`src/rtl/fnd_scan_decoder.sv`:
```
// Receive-side snooper for a 4-digit multiplexed 7-segment bus: filters scan transitions,
// decodes each stable digit pattern and publishes complete 4-digit frames.
module fnd_scan_decoder #(
    parameter bit FONT_ACT_LOW  = 1'b1,
    parameter bit DIGIT_ACT_LOW = 1'b1,
    parameter int STABLE_CYCLES = 4,
    parameter int TIMEOUT       = 1024
) (
    input  logic        i_clk,
    input  logic        i_reset,
    input  logic [7:0]  i_font,
    input  logic [3:0]  i_digit,
    output logic [15:0] o_value,
    output logic [3:0]  o_dp,
    output logic        o_frame_valid,
    output logic        o_err,
    output logic [7:0]  o_err_cnt,
    output logic        o_stalled
);

    localparam int CNT_W = $clog2(STABLE_CYCLES + 1);
    localparam int TO_W  = $clog2(TIMEOUT + 1);
    localparam logic [CNT_W-1:0] CNT_MAX = CNT_W'(STABLE_CYCLES);
    localparam logic [CNT_W-1:0] CNT_HIT = CNT_W'(STABLE_CYCLES - 2);
    localparam logic [CNT_W-1:0] CNT_ONE = CNT_W'(1);
    localparam logic [TO_W-1:0]  TO_MAX  = TO_W'(TIMEOUT);
    localparam logic [TO_W-1:0]  TO_ONE  = TO_W'(1);

    typedef enum logic [1:0] {
        S_WAIT    = 2'd0,
        S_COLLECT = 2'd1,
        S_EMIT    = 2'd2
    } state_t;

    // Returns {undecodable, code} for an active-high gfedcba pattern.
    function automatic logic [4:0] decode_seg(input logic [6:0] seg);
        logic [4:0] res;
        case (seg)
            7'h3F:   res = {1'b0, 4'h0};
            7'h06:   res = {1'b0, 4'h1};
            7'h5B:   res = {1'b0, 4'h2};
            7'h4F:   res = {1'b0, 4'h3};
            7'h66:   res = {1'b0, 4'h4};
            7'h6D:   res = {1'b0, 4'h5};
            7'h7D:   res = {1'b0, 4'h6};
            7'h07:   res = {1'b0, 4'h7};
            7'h7F:   res = {1'b0, 4'h8};
            7'h6F:   res = {1'b0, 4'h9};
            7'h00:   res = {1'b0, 4'hA};
            default: res = {1'b1, 4'hF};
        endcase
        return res;
    endfunction

    function automatic logic [1:0] digit_index(input logic [3:0] sel);
        logic [1:0] idx;
        case (sel)
            4'b0001: idx = 2'd0;
            4'b0010: idx = 2'd1;
            4'b0100: idx = 2'd2;
            4'b1000: idx = 2'd3;
            default: idx = 2'd0;
        endcase
        return idx;
    endfunction

    logic [7:0]       font_r, prev_font_r;
    logic [3:0]       digit_r, prev_digit_r;
    logic [CNT_W-1:0] stable_cnt_r;
    logic [TO_W-1:0]  timeout_cnt_r;
    logic [15:0]      shadow_r;
    logic [3:0]       shadow_dp_r;
    logic [3:0]       mask_r;
    state_t           state_r;

    logic             sel_valid_s, same_s, commit_s, full_s;
    logic [1:0]       idx_s;
    logic [4:0]       dec_s;
    logic [15:0]      shadow_nxt_s;
    logic [3:0]       shadow_dp_nxt_s, mask_nxt_s;
    logic [TO_W-1:0]  timeout_nxt_s;

    // Dwell detection, decode and next shadow/mask/timeout values.
    always_comb begin
        sel_valid_s     = (digit_r != 4'd0) && ((digit_r & (digit_r - 4'd1)) == 4'd0);
        same_s          = (font_r == prev_font_r) && (digit_r == prev_digit_r);
        commit_s        = sel_valid_s && same_s && (stable_cnt_r == CNT_HIT);
        idx_s           = digit_index(digit_r);
        dec_s           = decode_seg(font_r[6:0]);
        shadow_nxt_s    = shadow_r;
        shadow_dp_nxt_s = shadow_dp_r;
        // The emit cycle starts a fresh frame, so a commit landing there is kept.
        if (state_r == S_EMIT) begin
            mask_nxt_s = 4'd0;
        end else begin
            mask_nxt_s = mask_r;
        end
        if (commit_s) begin
            shadow_nxt_s[{idx_s, 2'b00} +: 4] = dec_s[3:0];
            shadow_dp_nxt_s[idx_s]            = font_r[7];
            mask_nxt_s                        = mask_nxt_s | (4'd1 << idx_s);
        end else begin
            mask_nxt_s = mask_nxt_s;
        end
        full_s = (mask_nxt_s == 4'hF);
        if (commit_s) begin
            timeout_nxt_s = {TO_W{1'b0}};
        end else if (timeout_cnt_r == TO_MAX) begin
            timeout_nxt_s = TO_MAX;
        end else begin
            timeout_nxt_s = timeout_cnt_r + TO_ONE;
        end
    end

    // Input sampling with polarity normalisation and the stability counter.
    always_ff @(posedge i_clk or negedge i_reset) begin
        if (!i_reset) begin
            font_r       <= 8'd0;
            digit_r      <= 4'd0;
            prev_font_r  <= 8'd0;
            prev_digit_r <= 4'd0;
            stable_cnt_r <= {CNT_W{1'b0}};
        end else begin
            font_r       <= FONT_ACT_LOW  ? ~i_font  : i_font;
            digit_r      <= DIGIT_ACT_LOW ? ~i_digit : i_digit;
            prev_font_r  <= font_r;
            prev_digit_r <= digit_r;
            if (!sel_valid_s || !same_s) begin
                stable_cnt_r <= {CNT_W{1'b0}};
            end else if (stable_cnt_r != CNT_MAX) begin
                stable_cnt_r <= stable_cnt_r + CNT_ONE;
            end else begin
                stable_cnt_r <= stable_cnt_r;
            end
        end
    end

    // Error pulse, saturating error count and stall watchdog.
    always_ff @(posedge i_clk or negedge i_reset) begin
        if (!i_reset) begin
            timeout_cnt_r <= {TO_W{1'b0}};
            o_stalled     <= 1'b0;
            o_err         <= 1'b0;
            o_err_cnt     <= 8'd0;
        end else begin
            timeout_cnt_r <= timeout_nxt_s;
            o_stalled     <= (timeout_nxt_s == TO_MAX);
            o_err         <= commit_s && dec_s[4];
            if (commit_s && dec_s[4] && (o_err_cnt != 8'hFF)) begin
                o_err_cnt <= o_err_cnt + 8'd1;
            end else begin
                o_err_cnt <= o_err_cnt;
            end
        end
    end

    // Frame assembly FSM; frame outputs load on the commit that completes coverage.
    always_ff @(posedge i_clk or negedge i_reset) begin
        if (!i_reset) begin
            state_r       <= S_WAIT;
            shadow_r      <= 16'd0;
            shadow_dp_r   <= 4'd0;
            mask_r        <= 4'd0;
            o_value       <= 16'd0;
            o_dp          <= 4'd0;
            o_frame_valid <= 1'b0;
        end else begin
            shadow_r      <= shadow_nxt_s;
            shadow_dp_r   <= shadow_dp_nxt_s;
            mask_r        <= mask_nxt_s;
            o_frame_valid <= 1'b0;
            case (state_r)
                S_WAIT: begin
                    if (commit_s && full_s) begin
                        state_r       <= S_EMIT;
                        o_value       <= shadow_nxt_s;
                        o_dp          <= shadow_dp_nxt_s;
                        o_frame_valid <= 1'b1;
                    end else if (commit_s) begin
                        state_r <= S_COLLECT;
                    end else begin
                        state_r <= S_WAIT;
                    end
                end
                S_COLLECT: begin
                    if (commit_s && full_s) begin
                        state_r       <= S_EMIT;
                        o_value       <= shadow_nxt_s;
                        o_dp          <= shadow_dp_nxt_s;
                        o_frame_valid <= 1'b1;
                    end else begin
                        state_r <= S_COLLECT;
                    end
                end
                S_EMIT:  state_r <= S_WAIT;
                default: state_r <= S_WAIT;
            endcase
        end
    end

endmodule
```
`config.mk`:
```
export PLATFORM = ihp-sg13g2
export DESIGN_NAME = fnd_scan_decoder
export DESIGN_NICKNAME = d
export VERILOG_FILES = /design/src/rtl/fnd_scan_decoder.sv
export SDC_FILE = /design/constraint.sdc
export NUM_CORES = 1
export LEC_CHECK = 0
export BUFFER_PORTS_ARGS = -buffer_cell sg13g2_buf_2
export CAP_MARGIN = 10
export CORE_ASPECT_RATIO = 0.5
export CORE_UTILIZATION = 56
export CTS_BUF_LIST = sg13g2_buf_8
export CTS_CLUSTER_SIZE = 4
export DETAILED_ROUTE_END_ITERATION = 10
export PLACE_DENSITY = 0.79
export REMOVE_ABC_BUFFERS = 1
export SYNTH_ARGS = -nofsm -noshare
export SYNTH_HDL_FRONTEND = slang
export SYNTH_SLANG_ARGS = --single-unit
```
`constraint.sdc`:
```
create_clock -name i_clk -period 3.4 [get_ports i_clk]
set_clock_uncertainty 0.2 [all_clocks]
set_input_delay 0.34 -clock i_clk [delete_from_list [all_inputs] [get_ports i_clk]]
set_output_delay 0.34 -clock i_clk [all_outputs]
set_load 0.02 [all_outputs]
```
`ihp-sg13g2_excerpts/config.mk`:
```
# From ihp-sg13g2/config.mk (excerpt)
# A value set with ?= is a default, which the design's own settings replace.
export DONT_USE_CELLS += \
sg13g2_lgcp_1 \
sg13g2_sighold \
sg13g2_slgcp_1 \
sg13g2_dfrbp_2
export CORE_MARGIN ?= 17.5
export PLACE_DENSITY ?= 0.65
export MIN_ROUTING_LAYER    ?= Metal2
export MAX_ROUTING_LAYER    ?= Metal5
```
`ihp-sg13g2_excerpts/tech.lef`:
```
# From ihp-sg13g2/lef/sg13g2_tech.lef (excerpt)
LAYER Metal2
  TYPE ROUTING ;
  DIRECTION VERTICAL ;
  PITCH 0.48 ;
  WIDTH 0.20 ;
END Metal2
LAYER Metal3
  TYPE ROUTING ;
  DIRECTION HORIZONTAL ;
  PITCH 0.42 ;
  WIDTH 0.20 ;
END Metal3
LAYER Metal4
  TYPE ROUTING ;
  DIRECTION VERTICAL ;
  PITCH 0.48 ;
  WIDTH 0.20 ;
END Metal4
LAYER Metal5
  TYPE ROUTING ;
  DIRECTION HORIZONTAL ;
  PITCH 0.42 ;
  WIDTH 0.20 ;
END Metal5
# From ihp-sg13g2/lef/sg13g2_stdcell.lef (excerpt)
SITE CoreSite
  CLASS CORE ;
  SIZE 0.48 BY 3.78 ;
END CoreSite
```
`ihp-sg13g2_excerpts/setRC.tcl`:
```
# From ihp-sg13g2/setRC.tcl (excerpt)
# kohm/um and pF/um, for estimates until the routed wires are extracted.
set_layer_rc -layer Metal2 -resistance 2.53519E-03 -capacitance 1.69121E-04
set_layer_rc -layer Metal3 -resistance 1.54329E-03 -capacitance 1.82832E-04
set_layer_rc -layer Metal4 -resistance 6.31424E-04 -capacitance 1.66454E-04
set_layer_rc -layer Metal5 -resistance 6.84051E-04 -capacitance 8.57431E-05
set_wire_rc -signal -resistance 2.07259E-03 -capacitance 1.73072E-04
set_wire_rc -clock -resistance 2.48603E-03 -capacitance 1.44812E-04
```
`ihp-sg13g2_excerpts/cells.lib`:
```
/* Excerpt of the cell library that the flow read, with its values unchanged. Cells: for some kinds
   of gate, the type with the most instances after synthesis (run 1). Some cells of the worst setup
   path after layout (run 1) are included. Some of that path's arcs have their delay table, with
   only the index points near the path's slews and loads. Everything else is left out. */
/* ihp-sg13g2/lib/sg13g2_stdcell_typ_1p20V_25C.lib */
library (sg13g2_stdcell_typ_1p20V_25C) {
  delay_model : table_lookup;
  capacitive_load_unit (1,pf);
  leakage_power_unit : "1pW";
  time_unit : "1ns";
  voltage_unit : "1V";
  input_threshold_pct_fall : 50;
  input_threshold_pct_rise : 50;
  nom_temperature : 25;
  nom_voltage : 1.2;
  output_threshold_pct_fall : 50;
  output_threshold_pct_rise : 50;
  slew_lower_threshold_pct_fall : 20;
  slew_lower_threshold_pct_rise : 20;
  slew_upper_threshold_pct_fall : 80;
  slew_upper_threshold_pct_rise : 80;
  operating_conditions (sg13g2_stdcell_typ_1p20V_25C) {
    process : 1;
    temperature : 25;
    voltage : 1.2;
  }
  lu_table_template (TIMING_DELAY_7x7ds1) {
    variable_1 : input_net_transition;
    variable_2 : total_output_net_capacitance;
  }
  cell (sg13g2_dfrbpq_1) {
    area : 48.9888;
    cell_leakage_power : 510.516;
    pin (Q) {
      direction : "output";
      function : "IQ";
      max_capacitance : 0.3;
      timing () {
        related_pin : "CLK";
        timing_sense : non_unate;
        timing_type : rising_edge;
        cell_rise (TIMING_DELAY_7x7ds1) {
          index_1 ("0.0186, 0.0966, 0.174");
          index_2 ("0.001, 0.0234");
          values ( \
            "0.156312, 0.221556", \
            "0.193883, 0.259702", \
            "0.219552, 0.28525" \
          );
        }
      }
    }
    pin (CLK) {
      direction : "input";
      capacitance : 0.00276968;
      rise_capacitance : 0.00296935;
      fall_capacitance : 0.00253673;
    }
    pin (D) {
      direction : "input";
      capacitance : 0.00141962;
      rise_capacitance : 0.00140953;
      fall_capacitance : 0.00142972;
    }
    pin (RESET_B) {
      direction : "input";
      capacitance : 0.00508666;
      rise_capacitance : 0.00509659;
      fall_capacitance : 0.00507838;
    }
    ff (IQ,IQN) {
      clear : "RESET_B'";
      clocked_on : "CLK";
      next_state : "D";
    }
  }
  cell (sg13g2_inv_1) {
    area : 5.4432;
    cell_leakage_power : 63.0032;
    pin (Y) {
      direction : "output";
      function : "!(A)";
      max_capacitance : 0.3;
    }
    pin (A) {
      direction : "input";
      capacitance : 0.00286745;
      rise_capacitance : 0.0029192;
      fall_capacitance : 0.00281571;
    }
  }
  cell (sg13g2_mux2_1) {
    area : 18.144;
    cell_leakage_power : 246.339;
    pin (X) {
      direction : "output";
      function : "(!S*A0)+(S*A1)";
      max_capacitance : 0.3;
    }
    pin (A0) {
      direction : "input";
      capacitance : 0.00278055;
      rise_capacitance : 0.00282301;
      fall_capacitance : 0.00273808;
    }
    pin (A1) {
      direction : "input";
      capacitance : 0.00288461;
      rise_capacitance : 0.0029269;
      fall_capacitance : 0.00284232;
    }
    pin (S) {
      direction : "input";
      capacitance : 0.00505031;
      rise_capacitance : 0.00509659;
      fall_capacitance : 0.00500403;
    }
  }
  cell (sg13g2_nand3_1) {
    area : 9.072;
    pin (Y) {
      direction : "output";
      function : "!(A*B*C)";
      max_capacitance : 0.3;
      timing () {
        related_pin : "B";
        timing_sense : negative_unate;
        timing_type : combinational;
        cell_fall (TIMING_DELAY_7x7ds1) {
          index_1 ("0.0966, 0.174, 0.3294");
          index_2 ("0.001, 0.0234");
          values ( \
            "0.0793009, 0.223065", \
            "0.0964369, 0.254611", \
            "0.119542, 0.308527" \
          );
        }
      }
    }
    pin (A) {
      direction : "input";
      capacitance : 0.00287977;
      rise_capacitance : 0.00291574;
      fall_capacitance : 0.0028438;
    }
    pin (B) {
      direction : "input";
      capacitance : 0.00300949;
      rise_capacitance : 0.00311491;
      fall_capacitance : 0.00290407;
    }
    pin (C) {
      direction : "input";
      capacitance : 0.00297917;
      rise_capacitance : 0.00310025;
      fall_capacitance : 0.00285809;
    }
  }
  cell (sg13g2_nor2_1) {
    area : 7.2576;
    cell_leakage_power : 82.9235;
    pin (Y) {
      direction : "output";
      function : "!(A+B)";
      max_capacitance : 0.3;
    }
    pin (A) {
      direction : "input";
      capacitance : 0.00304068;
      rise_capacitance : 0.00301218;
      fall_capacitance : 0.00306918;
    }
    pin (B) {
      direction : "input";
      capacitance : 0.00291906;
      rise_capacitance : 0.00299277;
      fall_capacitance : 0.00284534;
    }
  }
  cell (sg13g2_nor3_1) {
    area : 9.072;
    pin (Y) {
      direction : "output";
      function : "!(A+B+C)";
      max_capacitance : 0.3;
      timing () {
        related_pin : "C";
        timing_sense : negative_unate;
        timing_type : combinational;
        cell_rise (TIMING_DELAY_7x7ds1) {
          index_1 ("0.0186, 0.0966, 0.174");
          index_2 ("0.001, 0.0234");
          values ( \
            "0.05497, 0.255903", \
            "0.079928, 0.28532", \
            "0.0963977, 0.315647" \
          );
        }
      }
    }
    pin (A) {
      direction : "input";
      capacitance : 0.00301098;
      rise_capacitance : 0.00297013;
      fall_capacitance : 0.00305182;
    }
    pin (B) {
      direction : "input";
      capacitance : 0.00302226;
      rise_capacitance : 0.00301265;
      fall_capacitance : 0.00303188;
    }
    pin (C) {
      direction : "input";
      capacitance : 0.00289876;
      rise_capacitance : 0.00297618;
      fall_capacitance : 0.00282134;
    }
  }
  cell (sg13g2_or2_1) {
    area : 9.072;
    pin (X) {
      direction : "output";
      function : "(A+B)";
      max_capacitance : 0.3;
      timing () {
        related_pin : "A";
        timing_sense : positive_unate;
        timing_type : combinational;
        cell_fall (TIMING_DELAY_7x7ds1) {
          index_1 ("0.0186, 0.0966, 0.174, 0.3294");
          index_2 ("0.001, 0.0234");
          values ( \
            "0.0927283, 0.157376", \
            "0.122088, 0.187558", \
            "0.142595, 0.209748", \
            "0.172335, 0.242905" \
          );
        }
      }
    }
    pin (A) {
      direction : "input";
      capacitance : 0.00246875;
      rise_capacitance : 0.0024593;
      fall_capacitance : 0.00247819;
    }
    pin (B) {
      direction : "input";
      capacitance : 0.00229712;
      rise_capacitance : 0.00234896;
      fall_capacitance : 0.00224527;
    }
  }
  cell (sg13g2_xor2_1) {
    area : 14.5152;
    cell_leakage_power : 184.817;
    pin (X) {
      direction : "output";
      function : "(A^B)";
      max_capacitance : 0.3;
      timing () {
        related_pin : "A";
        timing_sense : non_unate;
        timing_type : combinational;
        cell_fall (TIMING_DELAY_7x7ds1) {
          index_1 ("0.174, 0.3294");
          index_2 ("0.001, 0.0234, 0.039");
          values ( \
            "0.0923282, 0.208669, 0.275815", \
            "0.118799, 0.262004, 0.336922" \
          );
        }
      }
    }
    pin (A) {
      direction : "input";
      capacitance : 0.00574527;
      rise_capacitance : 0.00581365;
      fall_capacitance : 0.00567688;
    }
    pin (B) {
      direction : "input";
      capacitance : 0.00513561;
      rise_capacitance : 0.00521677;
      fall_capacitance : 0.00505445;
    }
  }
}
```
Word-level counts from Yosys, hierarchy flattened
Cells that the tools add are included.
Storage, ports and cells
  flip-flop bits (word level): 95
  input port bits: 14
  output and inout bits: 31
Operators by class
  $add $sub $neg: 5
  magnitude comparators: 2
  equality and inequality tests: 23
  shift operators: 3
  muxes and demuxes: 20
  bitwise logic cells: 4
  reduce and logical (&&, ||, !) cells: 18
Operators with widths (count)
  5-bit one-hot mux with 11 select lines: 1
  7-bit == test (second input constant): 7
  11-bit == test (second input constant): 2
  11-bit two-way mux: 2
  16-bit bitwise mux: 1
  16-bit two-way mux: 1
  4-bit by 6-bit variable shift with 16-bit output (first input constant): 1
  4-bit by 6-bit indexed part select with 16-bit output: 1
  7-bit by 3-bit == test with 1-bit output (second input constant): 2
  4-bit two-way mux: 3
  11-bit by 1-bit adder with 11-bit output (second input constant): 1
  8-bit by 1-bit adder with 8-bit output (second input constant): 1
  4-bit == test (second input constant): 2
  8-bit == test: 1
  1-bit logical AND: 8
  8-bit inequality test (second input constant): 1
  8-bit inverter: 1
  7-bit by 6-bit == test with 1-bit output (second input constant): 1
  7-bit logical NOT: 1
  3-bit two-way mux: 2
  4-bit negation with 6-bit output: 1
  2-bit one-hot mux with 3 select lines: 1
  4-bit bitwise AND: 1
  4-bit bitwise mux: 1
  other kinds (26): 31

Depth between registers and ports, before layout
Gate-level depths: netlist (run 1).
  word-level depth: 11
  mapped depth: 10
  mapped depth without buffers: 7

Worst setup path after synthesis (run 1)
Ideal clock, no wire load.
  path kind: register to register
  start point: reg font_r[0]
  end point: reg o_dp[1]
  library setup time: 119 ps
  data arrival time: 1398 ps
  path slack: 1683 ps
  stages on the path, launching flop included: 10
  buffers on the path: 2
  cell sequence: dfrbpq_1 > buf_8 > xor2_1 > nor4_2 > nand3_1 > or2_1 > nor4_2 > nand2_2 > buf_4 > mux2_1
Between the ends
  longest elaborated chain between the ends: 8
  elaborated cells between the ends (all ways): 9
  those cells by class: eq/ne: 2; mux: 2; reduce/logical: 5
Ends and longest elaborated chain
  start, declared: RTL line 67  | logic [7:0] font_r, prev_font_r;
  start signal, assigned: RTL line 124  | font_r <= FONT_ACT_LOW ? ~i_font : i_font;
  8-bit == test *: RTL line 86  | same_s = (font_r == prev_font_r) && (digit_r == prev_digit_r);
  1-bit logical AND *: RTL line 86
  1-bit logical AND * (2 in series): RTL line 87  | commit_s = sel_valid_s && same_s && (stable_cnt_r == CNT_HIT);
  4-bit two-way mux: RTL line 98  | if (commit_s) begin
  4-bit == test: RTL line 105  | full_s = (mask_nxt_s == 4'hF);
  1-bit logical AND: RTL line 174, 186
  2-bit AND reduction (no line)
  end signal, assigned: RTL line 177  | o_dp <= shadow_dp_nxt_s;
  end signal, assigned: RTL line 189  | o_dp <= shadow_dp_nxt_s;
  end, declared: RTL line 14  | output logic [3:0] o_dp,
Mark *: on every way between the ends. The rest lies on a longest branch, timed or not.
A chain may end at the register's enable or synchronous reset.

Worst setup path in the final report (run 1)
  start point: reg digit_r[2]
  end point: reg o_value[14]
Between the ends
  longest elaborated chain between the ends: 10
  elaborated cells between the ends (all ways): 24
  those cells by class: add/sub: 2; eq/ne: 5; shift: 3; mux: 4; bitwise: 2; reduce/logical: 8
Ends and longest elaborated chain
  start, declared: RTL line 68  | logic [3:0] digit_r, prev_digit_r;
  start signal, assigned: RTL line 125  | digit_r <= DIGIT_ACT_LOW ? ~i_digit : i_digit;
  4-bit by 1-bit subtractor with 4-bit output: RTL line 85  | sel_valid_s = (digit_r != 4'd0) && ((digit_r & (digit_r - 4'd1)) == 4'd0);
  4-bit bitwise AND: RTL line 85
  4-bit logical NOT: RTL line 85
  1-bit logical AND: RTL line 85
  1-bit logical AND (2 in series): RTL line 87
  4-bit two-way mux: RTL line 98
  4-bit == test: RTL line 105
  1-bit logical AND: RTL line 174, 186
  2-bit AND reduction (no line)
  end signal, assigned: RTL line 176  | o_value <= shadow_nxt_s;
  end signal, assigned: RTL line 188  | o_value <= shadow_nxt_s;
  end, declared: RTL line 13  | output logic [15:0] o_value,
Several ways; a longest one is shown, not always the timed one.

Cells and area after synthesis (run 1), for the excerpt's cell types
Instances and area
  dfrbpq_1: count 94, total area 4604.9 um^2
  mux2_1: count 36, total area 653.2 um^2
  nor2_1: count 22, total area 159.7 um^2
  inv_1: count 22, total area 119.8 um^2
  xor2_1: count 20, total area 290.3 um^2
  nand3_1: count 12, total area 108.9 um^2
  nor3_1: count 5, total area 45.4 um^2
  or2_1: count 4, total area 36.3 um^2
  types not in the excerpt (25): count 130, total area 1418.6 um^2
  all cells: count 345, total area 7437.0 um^2

Cell delays on the worst setup path of the routed design (run 1)
Loads are pin plus wire capacitance. Wire resistance can move a delay away from a plain table lookup.
Launch
  path kind: register to register
  launch clock arrival: 0.2251 ns
Arcs
  dfrbpq_1: timing arc CLK->Q, edge in and out rise->rise, input wire delay 0.0000 ns, slew at the input 0.0295 ns, fanout 2, load 0.0050 pF, cell delay 0.1733 ns
  buf_1: timing arc A->X, edge in and out rise->rise, input wire delay 0.0000 ns, slew at the input 0.0315 ns, fanout 8, load 0.0420 pF, cell delay 0.1727 ns
  xor2_1: timing arc A->X, edge in and out rise->fall, input wire delay 0.0005 ns, slew at the input 0.1762 ns, fanout 1, load 0.0064 pF, cell delay 0.1207 ns
  nor3_1: timing arc C->Y, edge in and out fall->rise, input wire delay 0.0001 ns, slew at the input 0.0723 ns, fanout 1, load 0.0060 pF, cell delay 0.1182 ns
  nand3_1: timing arc B->Y, edge in and out rise->fall, input wire delay 0.0001 ns, slew at the input 0.1170 ns, fanout 3, load 0.0137 pF, cell delay 0.1676 ns
  or2_1: timing arc A->X, edge in and out fall->fall, input wire delay 0.0002 ns, slew at the input 0.1390 ns, fanout 5, load 0.0225 pF, cell delay 0.1970 ns
  nor4_2: timing arc C->Y, edge in and out fall->rise, input wire delay 0.0003 ns, slew at the input 0.0870 ns, fanout 6, load 0.0354 pF, cell delay 0.3198 ns
  nand2_2: timing arc B->Y, edge in and out rise->fall, input wire delay 0.0004 ns, slew at the input 0.3455 ns, fanout 8, load 0.0426 pF, cell delay 0.2415 ns
  buf_1: timing arc A->X, edge in and out fall->fall, input wire delay 0.0003 ns, slew at the input 0.1896 ns, fanout 8, load 0.0487 pF, cell delay 0.2227 ns
  mux2_1: timing arc S->X, edge in and out fall->rise, input wire delay 0.0006 ns, slew at the input 0.1561 ns, fanout 1, load 0.0041 pF, cell delay 0.1742 ns
End of the path
  data arrival time: 2.1352 ns
  data required time: 3.3093 ns
  path slack: 1.1742 ns

==> results of run 1 <==
==> worst max-delay path, cell delays in order, from the launching register on <==
cell and delay [ns]:
dfrbpq_1 0.17, buf_1 0.17, xor2_1 0.12, nor3_1 0.12
nand3_1 0.17, or2_1 0.20, nor4_2 0.32, nand2_2 0.24
buf_1 0.22, mux2_1 0.17
==> registers in the layout (all words and copies together), names as in the netlist <==
signal	flops
prev_digit_r	4
prev_font_r	8
state_r	1
font_r	8
o_dp	4
timeout_cnt_r	11
shadow_dp_r	4
stable_cnt_r	3
o_frame_valid	1
shadow_r	16
digit_r	4
mask_r	4
o_err_cnt	8
o_value	16
o_stalled	1
o_err	1
==> stage by stage <==
stage | total power (W) | cell area, um2 | setup slack [ns] | hold WS [ns]
detailed placement | 0.00157 | 7870 | 1.20 | -0.00458
finish | 0.00218 | 8400 | 1.17 | 0.00331
floorplan | 0.00154 | 7260 | 1.52 | 0.0488
global placement | 0.00157 | 7870 | 1.35 | -0.00682
global route | 0.00224 | 8400 | 1.02 | 0.000197
CTS | 0.00219 | 8280 | 1.18 | 0.00383
==> synth_stat cells, drive strengths merged <==
master,number
a221oi,1
buf,17
nand4,5
nand3,12
nor2,22
a21o,4
nand3b,12
a21oi,5
and3,2
xnor2,15
and2,8
a22oi,6
nor4,6
nand2,21
mux2,36
and4,2
inv,22
or3,2
dfrbpq,94
xor2,20
or4,2
nor2b,4
or2,4
nor3,6
o21ai,12
nand2b,5
==> cells by family (layout without fill, tap and decap cells) <==
| group | after synthesis | in the layout | share of synthesized area |
|---|---|---|---|
| flip-flops | 94 | 94 | 0.619 |
| buffers and inverters | 39 | 121 | 0.0400 |
| multiplexers | 36 | 36 | 0.0878 |
| XOR/XNOR | 35 | 35 | 0.0683 |
| AO/OA/AOI/OAI | 28 | 28 | 0.0383 |
| AND/OR/NAND/NOR | 113 | 113 | 0.146 |
==> power by group through the flow <==
stage	registers, W	logic (W)	clock network, W
CTS	0.00150	0.0000566	0.000632
detailed placement	0.00152	0.0000558	0
global route	0.00150	0.0000680	0.000674
global placement	0.00151	0.0000534	0
finish	0.00150	0.0000617	0.000621
floorplan	0.00152	0.0000214	0
==> what timing repair did <==
item / in CTS / in global routing
endpoints found under the hold margin: 0 / 7
hold buffers: 0 / 7
setup buffers: 0 / 0
==> cell type report <==
type	count	area share
Clock buffer	17	0.0478
Timing Repair Buffer	80	0.0862
Multi-Input combinational cell	212	0.302
Inverter	22	0.0143
Clock inverter	2	0.00130
Sequential cell	94	0.549
==> final timing paths <==
kind                       startpoint               end  slack [ns]  cells after the start
hold reg to reg            digit_r[2]   prev_digit_r[2]       0.003                      0
max in group asynchronous     i_reset  timeout_cnt_r[8]        1.92                      5
setup / recovery           digit_r[2]       o_value[14]        1.17                      9
hold / removal             digit_r[2]   prev_digit_r[2]       0.003                      0
setup reg to reg           digit_r[2]       o_value[14]        1.17                      9
min in group asynchronous     i_reset         font_r[3]        0.10                      1
==> routing by layer <==
metal   wire length (um)  part of all wire  global-route usage  vias to the layer above
Metal3              4760              0.43               0.106                       45
Metal2              6080              0.55               0.170                     1211
Metal4               162             0.015                   0                        0
Metal5                 0                 0                   0                        -
Metal1                 -                 -                   -                     1398
==> results.toml, run 1 <==
[die]
core_area_um2 = 12900
initial_utilization = 0.577
io_pins = 45
die_h_um = 116
die-area_um2 = 23100
placementRows = 21
taps = 0
die-width_um = 198

[pwr]
comb_power_share = 0.028
pwr-share-seq = 0.688
p_per_area_nw_per_um2 = 260
sw_frac_of_total = 0.136
clock_power_share = 0.284
peakVddDrop_mv = 1.76
internal_power_w = 0.00189
p_leak_nw = 338
switchingPower_w = 0.000298

[yosys]
syn_avg_cell_area_um2 = 21.6
synth_largest_area_cell = "dfrbpq_1"
yosysWarnings = 1
synth_top_area_frac = 0.619
yosysSeqAreaShare = 0.619
synthDistinctLibCells = 33
synth.cell_area_um2 = 7440
synthCells = 345
ys_ff_latch = 94
synth_area_leaders = "dfrbpq_1 (62%), mux2_1 (8.8%), xor2_1 (3.9%)"

[routing]
initialDrtViolationCount = 120
postRouteAntennaNets = 0
via_per_inst = 6.22
vias = 2654
wl_um = 11000
dr.pass1.iters = 4
routedWlPerCell_um = 25.8
drc_errors = 0

[worst_setup_path]
path_max_fanout = 8
crit_required_ns = 3.31
cp.arrival_ns = 2.14
worstSetupStartpointType = "flop"
endpoint_kind = "flop"
criticalPathCategory = "reg2reg"

[clock_tree]
cts-root-buf = "buf_8"
ctsResizeCount = 0
cts_sinks = 94
cts-buffers-inserted = 17
clk_path_buf_depth = 2
htreeDepth = 4
clk_transition_reported_paths_ns = 0.03
clock_latency_ns = 0.23
cts_tree = "built"

[sta]
layout_min_cycle_time_ns = 2.23
max_freq_ghz = 0.449
drv_fanout = 1
setup-violations-final = 0
drv_slew = 0
rsz0062_at_grt = "no"
tns_ns = 0
min_period_over_period = 0.655
hold_violations = 0
tightest_slew_ns = 0.351
slew_headroom = 0.860

[run_status]
violations = "max-fanout violations"
outcome = "finished with violations"

[global_routing]
grt_overflow = 0
grt_pass1_wl_um = 18000
antenna_found_initial = 0
grt.total_usage = 0.0672
grt_start_max_net_pins = 17
grt_pass1_vias = 2855

[layout]
seq_area_um2 = 4600
fin_cells = 427
diodes = 0
nFillCells = 583
syn2layout_area_growth_pct = 12.9
multi_input_area_um2 = 2530
drive_gt1_frac = 0.157
final_cell_mix = "dfrbpq_1 (94), buf_2 (44), mux2_1 (36)"
fin_util = 0.652
nNetsFinal = 441
final_common_cell = "dfrbpq_1"

[min_path]
hold_path.class = "reg2reg"

[job]
drv_cap = 0

[placed_design]
gp_congestion = 0.492
dp_hpwl_um = 8230
dp.cells = 401
port_buffers = 44
No activity file was read; power rests on OpenSTA's default activity.
==> run 2: changes to the inputs <==
--- a/config.mk
+++ b/config.mk
@@ -8,7 +8,7 @@
 export BUFFER_PORTS_ARGS = -buffer_cell sg13g2_buf_2
 export CAP_MARGIN = 10
 export CORE_ASPECT_RATIO = 0.5
-export CORE_UTILIZATION = 56
+export CORE_UTILIZATION = 53
 export CTS_BUF_LIST = sg13g2_buf_8
 export CTS_CLUSTER_SIZE = 4
 export DETAILED_ROUTE_END_ITERATION = 10
==> constraint.sdc (replaced) <==
create_clock -name i_clk -period 2 [get_ports i_clk]
set_clock_uncertainty 0.2 [all_clocks]
set_input_delay 0.2 -clock i_clk [delete_from_list [all_inputs] [get_ports i_clk]]
set_output_delay 0.2 -clock i_clk [all_outputs]
set_load 0.02 [all_outputs]
==> results.toml, run 2 (synthesized netlist as in run 1, its figures left out) <==
[run_status]
outcome = "finished with violations"
violations = "max-fanout violations"

[global_routing]
antenna_found_initial = 0
grt_overflow = 0
grt_pass1_vias = 2928
grt_pass1_wl_um = 19000
grt_start_max_net_pins = 17
grt.total_usage = 0.0685

[sta]
setup-violations-final = 0
min_period_over_period = 0.929
drv_fanout = 1
tightest_slew_ns = 0.257
rsz0062_at_grt = "no"
slew_headroom = 0.897
tns_ns = 0
drv_slew = 0
layout_min_cycle_time_ns = 1.86
max_freq_ghz = 0.538
hold_violations = 0

[pwr]
p_per_area_nw_per_um2 = 435
p_leak_nw = 352
peakVddDrop_mv = 6.53

[worst_setup_path]
critPathMaxStageDelay_ns = 0.27
crit_chain = "xor2_1 -> nor4_2 -> nand3_1 -> nor3_2 -> and3_1 -> nand4_1 -> xnor2_1"
rrSetupSlack_ns = 0.14
criticalPathCategory = "reg2reg"
path_max_fanout = 7
endpoint_kind = "flop"
worstSetupStartpointType = "flop"
reg2reg_to = "o_err_cnt[4]"
cp.arrival_ns = 1.76
crit_required_ns = 1.91
rr_worst_depth = 7
crit_slowest_cell = "and3_1"
r2r-start = "digit_r[0]"

[layout]
drive_gt1_frac = 0.158
seq_area_um2 = 4600
multi_input_area_um2 = 2530
reg_top3 = "o_value x16, shadow_r x16, timeout_cnt_r x11"
diodes = 0
fin_cells = 442
nNetsFinal = 456
final_cell_mix = "dfrbpq_1 (94), buf_2 (46), mux2_1 (36)"
final_common_cell = "dfrbpq_1"
syn2layout_area_growth_pct = 15.2
nFillCells = 615

[min_path]
min_from = "font_r[2]"
hold_end = "prev_font_r[2]"
hold_path.class = "reg2reg"
hold_depth = 0

[routing]
initialDrtViolationCount = 193
drc_errors = 0
vias = 2778
routedWlPerCell_um = 26.5
dr.pass1.iters = 4
postRouteAntennaNets = 0
via_per_inst = 6.29
wl_um = 11700

[die]
die-width_um = 203
die_h_um = 119
placementRows = 21
taps = 0
io_pins = 45
core_area_um2 = 13300
initial_utilization = 0.561
die-area_um2 = 24100

[clock_tree]
clk_transition_reported_paths_ns = 0.03
cts-root-buf = "buf_8"
cts_sinks = 94
cts_tree = "built"
clock_latency_ns = 0.23
htreeDepth = 4
clk_path_buf_depth = 2
cts-buffers-inserted = 17

[placed_design]
dp_hpwl_um = 8760
dp.cells = 409
port_buffers = 44
gp_congestion = 0.494

[job]
drv_cap = 0
## run 2: changes by cell type in the layout (fill, tap and decap cells not counted)
cell           before  now
buf_4               0    1
buf_2              44   46
dlygate4sd3_1       7   13
buf_1              29   35
## run 2: metal layers
metal | vias to the layer above | GRT usage | routed length [um]
Metal3 | 56 | 0.102 | 5010
Metal2 | 1285 | 0.183 | 6410
Metal4 | 0 | 0 | 275
Metal1 | 1437 | - | -
Metal5 | - | 0 | 0
## run 2: critical path, delay by kind of cell, from the launching register on
| family | cells | cell delay [ns] |
|---|---|---|
| simple gates | 5 | 1.02 |
| flops | 1 | 0.25 |
| xor+xnor | 2 | 0.25 |
## run 2: how the worst max path moves through the flow
stage | startpoint | end | slack, ns | depth (start not counted)
after detailed placement | font_r[0] | o_value[13] | -0.02 | 8
after global routing | digit_r[2] | o_value[15] | 0.02 | 9
after global placement | font_r[6] | o_value[5] | 0.15 | 8
after floorplan | font_r[0] | o_dp[0] | 0.12 | 7
after CTS | font_r[6] | o_value[14] | 0.11 | 8
final | digit_r[0] | o_err_cnt[4] | 0.14 | 7
## run 2: what timing repair did
| item | 4_1_cts | 5_1_grt |
|---|---|---|
| hold buffers | 13 | 0 |
| endpoints found under the hold margin | 14 | 0 |
| endpoints found under the setup margin | 4 | 4 |
| setup buffers | 1 | 0 |
| pin swaps | 1 | 0 |
| resized for setup | 0 | 1 |
## run 2: power by group
part	switching [W]	internal (W)	total, W
logic	0.0000618	0.0000523	0.000114
clock network	0.000438	0.000621	0.00106
registers	0.0000152	0.00254	0.00256
## run 2: area by class of cell
class	instances	share of cell area
Sequential cell	94	0.537
Multi-Input combinational cell	212	0.296
Timing Repair Buffer	95	0.105
Clock buffer	17	0.0468
Inverter	22	0.0140
Clock inverter	2	0.00127
## run 2: through the flow
| stage | total power (W) | area (um2) | hold slack (ns) | setup slack (ns) | utilization |
|---|---|---|---|---|---|
| CTS | 0.00374 | 8570 | 0.0338 | 0.106 | 0.646 |
| detailed placement | 0.00268 | 7930 | 0.0250 | -0.0194 | 0.598 |
| floorplan | 0.00262 | 7260 | 0.0488 | 0.118 | - |
| finish | 0.00373 | 8570 | 0.0315 | 0.142 | 0.646 |
| global placement | 0.00267 | 7930 | 0.0240 | 0.154 | 0.598 |
| global route | 0.00382 | 8570 | 0.0359 | 0.0247 | 0.646 |
==> run 3: changes to the inputs <==
--- a/config.mk
+++ b/config.mk
@@ -13,7 +13,6 @@
 export CTS_CLUSTER_SIZE = 4
 export DETAILED_ROUTE_END_ITERATION = 10
 export PLACE_DENSITY = 0.79
-export REMOVE_ABC_BUFFERS = 1
 export SYNTH_ARGS = -nofsm -noshare
 export SYNTH_HDL_FRONTEND = slang
 export SYNTH_SLANG_ARGS = --single-unit
==> results.toml, run 3 (synthesized netlist as in run 1, its figures left out) <==
[run_status]
outcome = "finished with violations"
violations = "max-fanout violations"

[die]
placementRows = 21
taps = 0
io_pins = 45
initial_utilization = 0.561
die_h_um = 119
die-width_um = 203
core_area_um2 = 13300
die-area_um2 = 24100

[layout]
nNetsFinal = 456
diodes = 0
reg_top3 = "o_value x16, shadow_r x16, timeout_cnt_r x11"
final_area_um2 = 8590
drive_gt1_frac = 0.167
syn2layout_area_growth_pct = 15.5
final_cell_mix = "dfrbpq_1 (94), buf_2 (48), mux2_1 (36)"
final_common_cell = "dfrbpq_1"

[sta]
layout_min_cycle_time_ns = 1.88
rsz0062_at_grt = "yes"
drv_fanout = 1
max_freq_ghz = 0.532
tns_ns = 0
tightest_slew_ns = 0.225
hold_slack_ns = 0.0329
slew_headroom = 0.910
min_period_over_period = 0.939
hold_violations = 0
drv_slew = 0
setup-violations-final = 0

[worst_setup_path]
cp_top_family = "simple AND/OR/NAND/NOR gates"
critPathMaxStageDelay_ns = 0.26
crit_required_ns = 1.91
crit_buf_inv = 1
rrSetupSlack_ns = 0.12
crit_slowest_cell = "dfrbpq_1"
cp.arrival_ns = 1.79
criticalPathCategory = "reg2reg"
endpoint_kind = "flop"
worstSetupStartpointType = "flop"
crit_chain = "xor2_1 -> nor4_1 -> o21ai_1 -> or2_1 -> nor4_2 -> nand2_2 -> buf_2 -> mux2_1"
path_max_fanout = 8

[placed_design]
dpl_cell_area_um2 = 7930
gp_congestion = 0.495
dp_hpwl_um = 8850
port_buffers = 44

[pwr]
p_leak_nw = 353
peakVddDrop_mv = 9.75
p_per_area_nw_per_um2 = 434
finalPower_w = 0.00373

[min_path]
hold_path.class = "reg2reg"

[global_routing]
antenna_found_initial = 0
grt.total_usage = 0.0687
grt_start_max_net_pins = 17
grt_pass1_wl_um = 18900
grt_overflow = 0
grt_pass1_vias = 2948

[routing]
via_per_inst = 6.17
dr.pass1.iters = 4
wl_um = 11600
drc_errors = 0
initialDrtViolationCount = 174
postRouteAntennaNets = 0
vias = 2726
routedWlPerCell_um = 26.2

[clock_tree]
cts_sinks = 94
cts-root-buf = "buf_8"
clock_latency_ns = 0.23
cts-buffers-inserted = 17
clk_transition_reported_paths_ns = 0.03
clk_path_buf_depth = 2
cts_tree = "built"
htreeDepth = 4

[job]
drv_cap = 0

[yosys]
syn_nets = 359
[run 3: cell types whose count changed in the layout (fill, tap and decap cells not counted)]
cell           delta
buf_2             +2
buf_8             +1
buf_1             -2
dlygate4sd3_1     -1
nor4_2            +1
nor4_1            -1
[run 3: metrics by stage]
step	instances	worst slack (ns)	utilization
detailed placement	409	0.0353	0.598
floorplan	345	0.283	-
finish	442	0.121	0.648
CTS	440	0.0202	0.644
global placement	409	0.173	0.598
global route	442	0.00381	0.648
[run 3: where the power goes]
part	internal (W)	total, W	switching, W
clock	0.000621	0.00106	0.000434
sequential	0.00254	0.00255	0.0000111
combinational	0.0000516	0.000117	0.0000658
[run 3: worst paths after layout]
kind / start / depth (start not counted) / to
min in group asynchronous: i_reset / 2 / shadow_r[11]
min reg2reg: font_r[1] / 0 / prev_font_r[1]
max in group asynchronous: i_reset / 4 / prev_font_r[1]
max: digit_r[1] / 8 / o_dp[0]
min: font_r[1] / 0 / prev_font_r[1]
max reg2reg: digit_r[1] / 8 / o_dp[0]
[run 3: repair_timing]
item                                    4_1_cts  5_1_grt
hold endpoints to repair                     12        0
setup buffers                                 0        2
gates resized for setup                       0        1
hold buffers                                 12        0
endpoints found under the setup margin        0       21
[run 3: metal layers]
metal | routed length [um] | global-route usage
Metal2 | 6370 | 0.178
Metal5 | 0 | 0
Metal3 | 4910 | 0.105
Metal4 | 301 | 0.00249
[run 3: layout make-up]
cell class                      count  area [um2]
Fill cell                         603        4670
Sequential cell                    94        4600
Multi-Input combinational cell    212        2550
Timing Repair Buffer               95         909
Clock buffer                       17         401
Inverter                           22         120
Clock inverter                      2        10.9
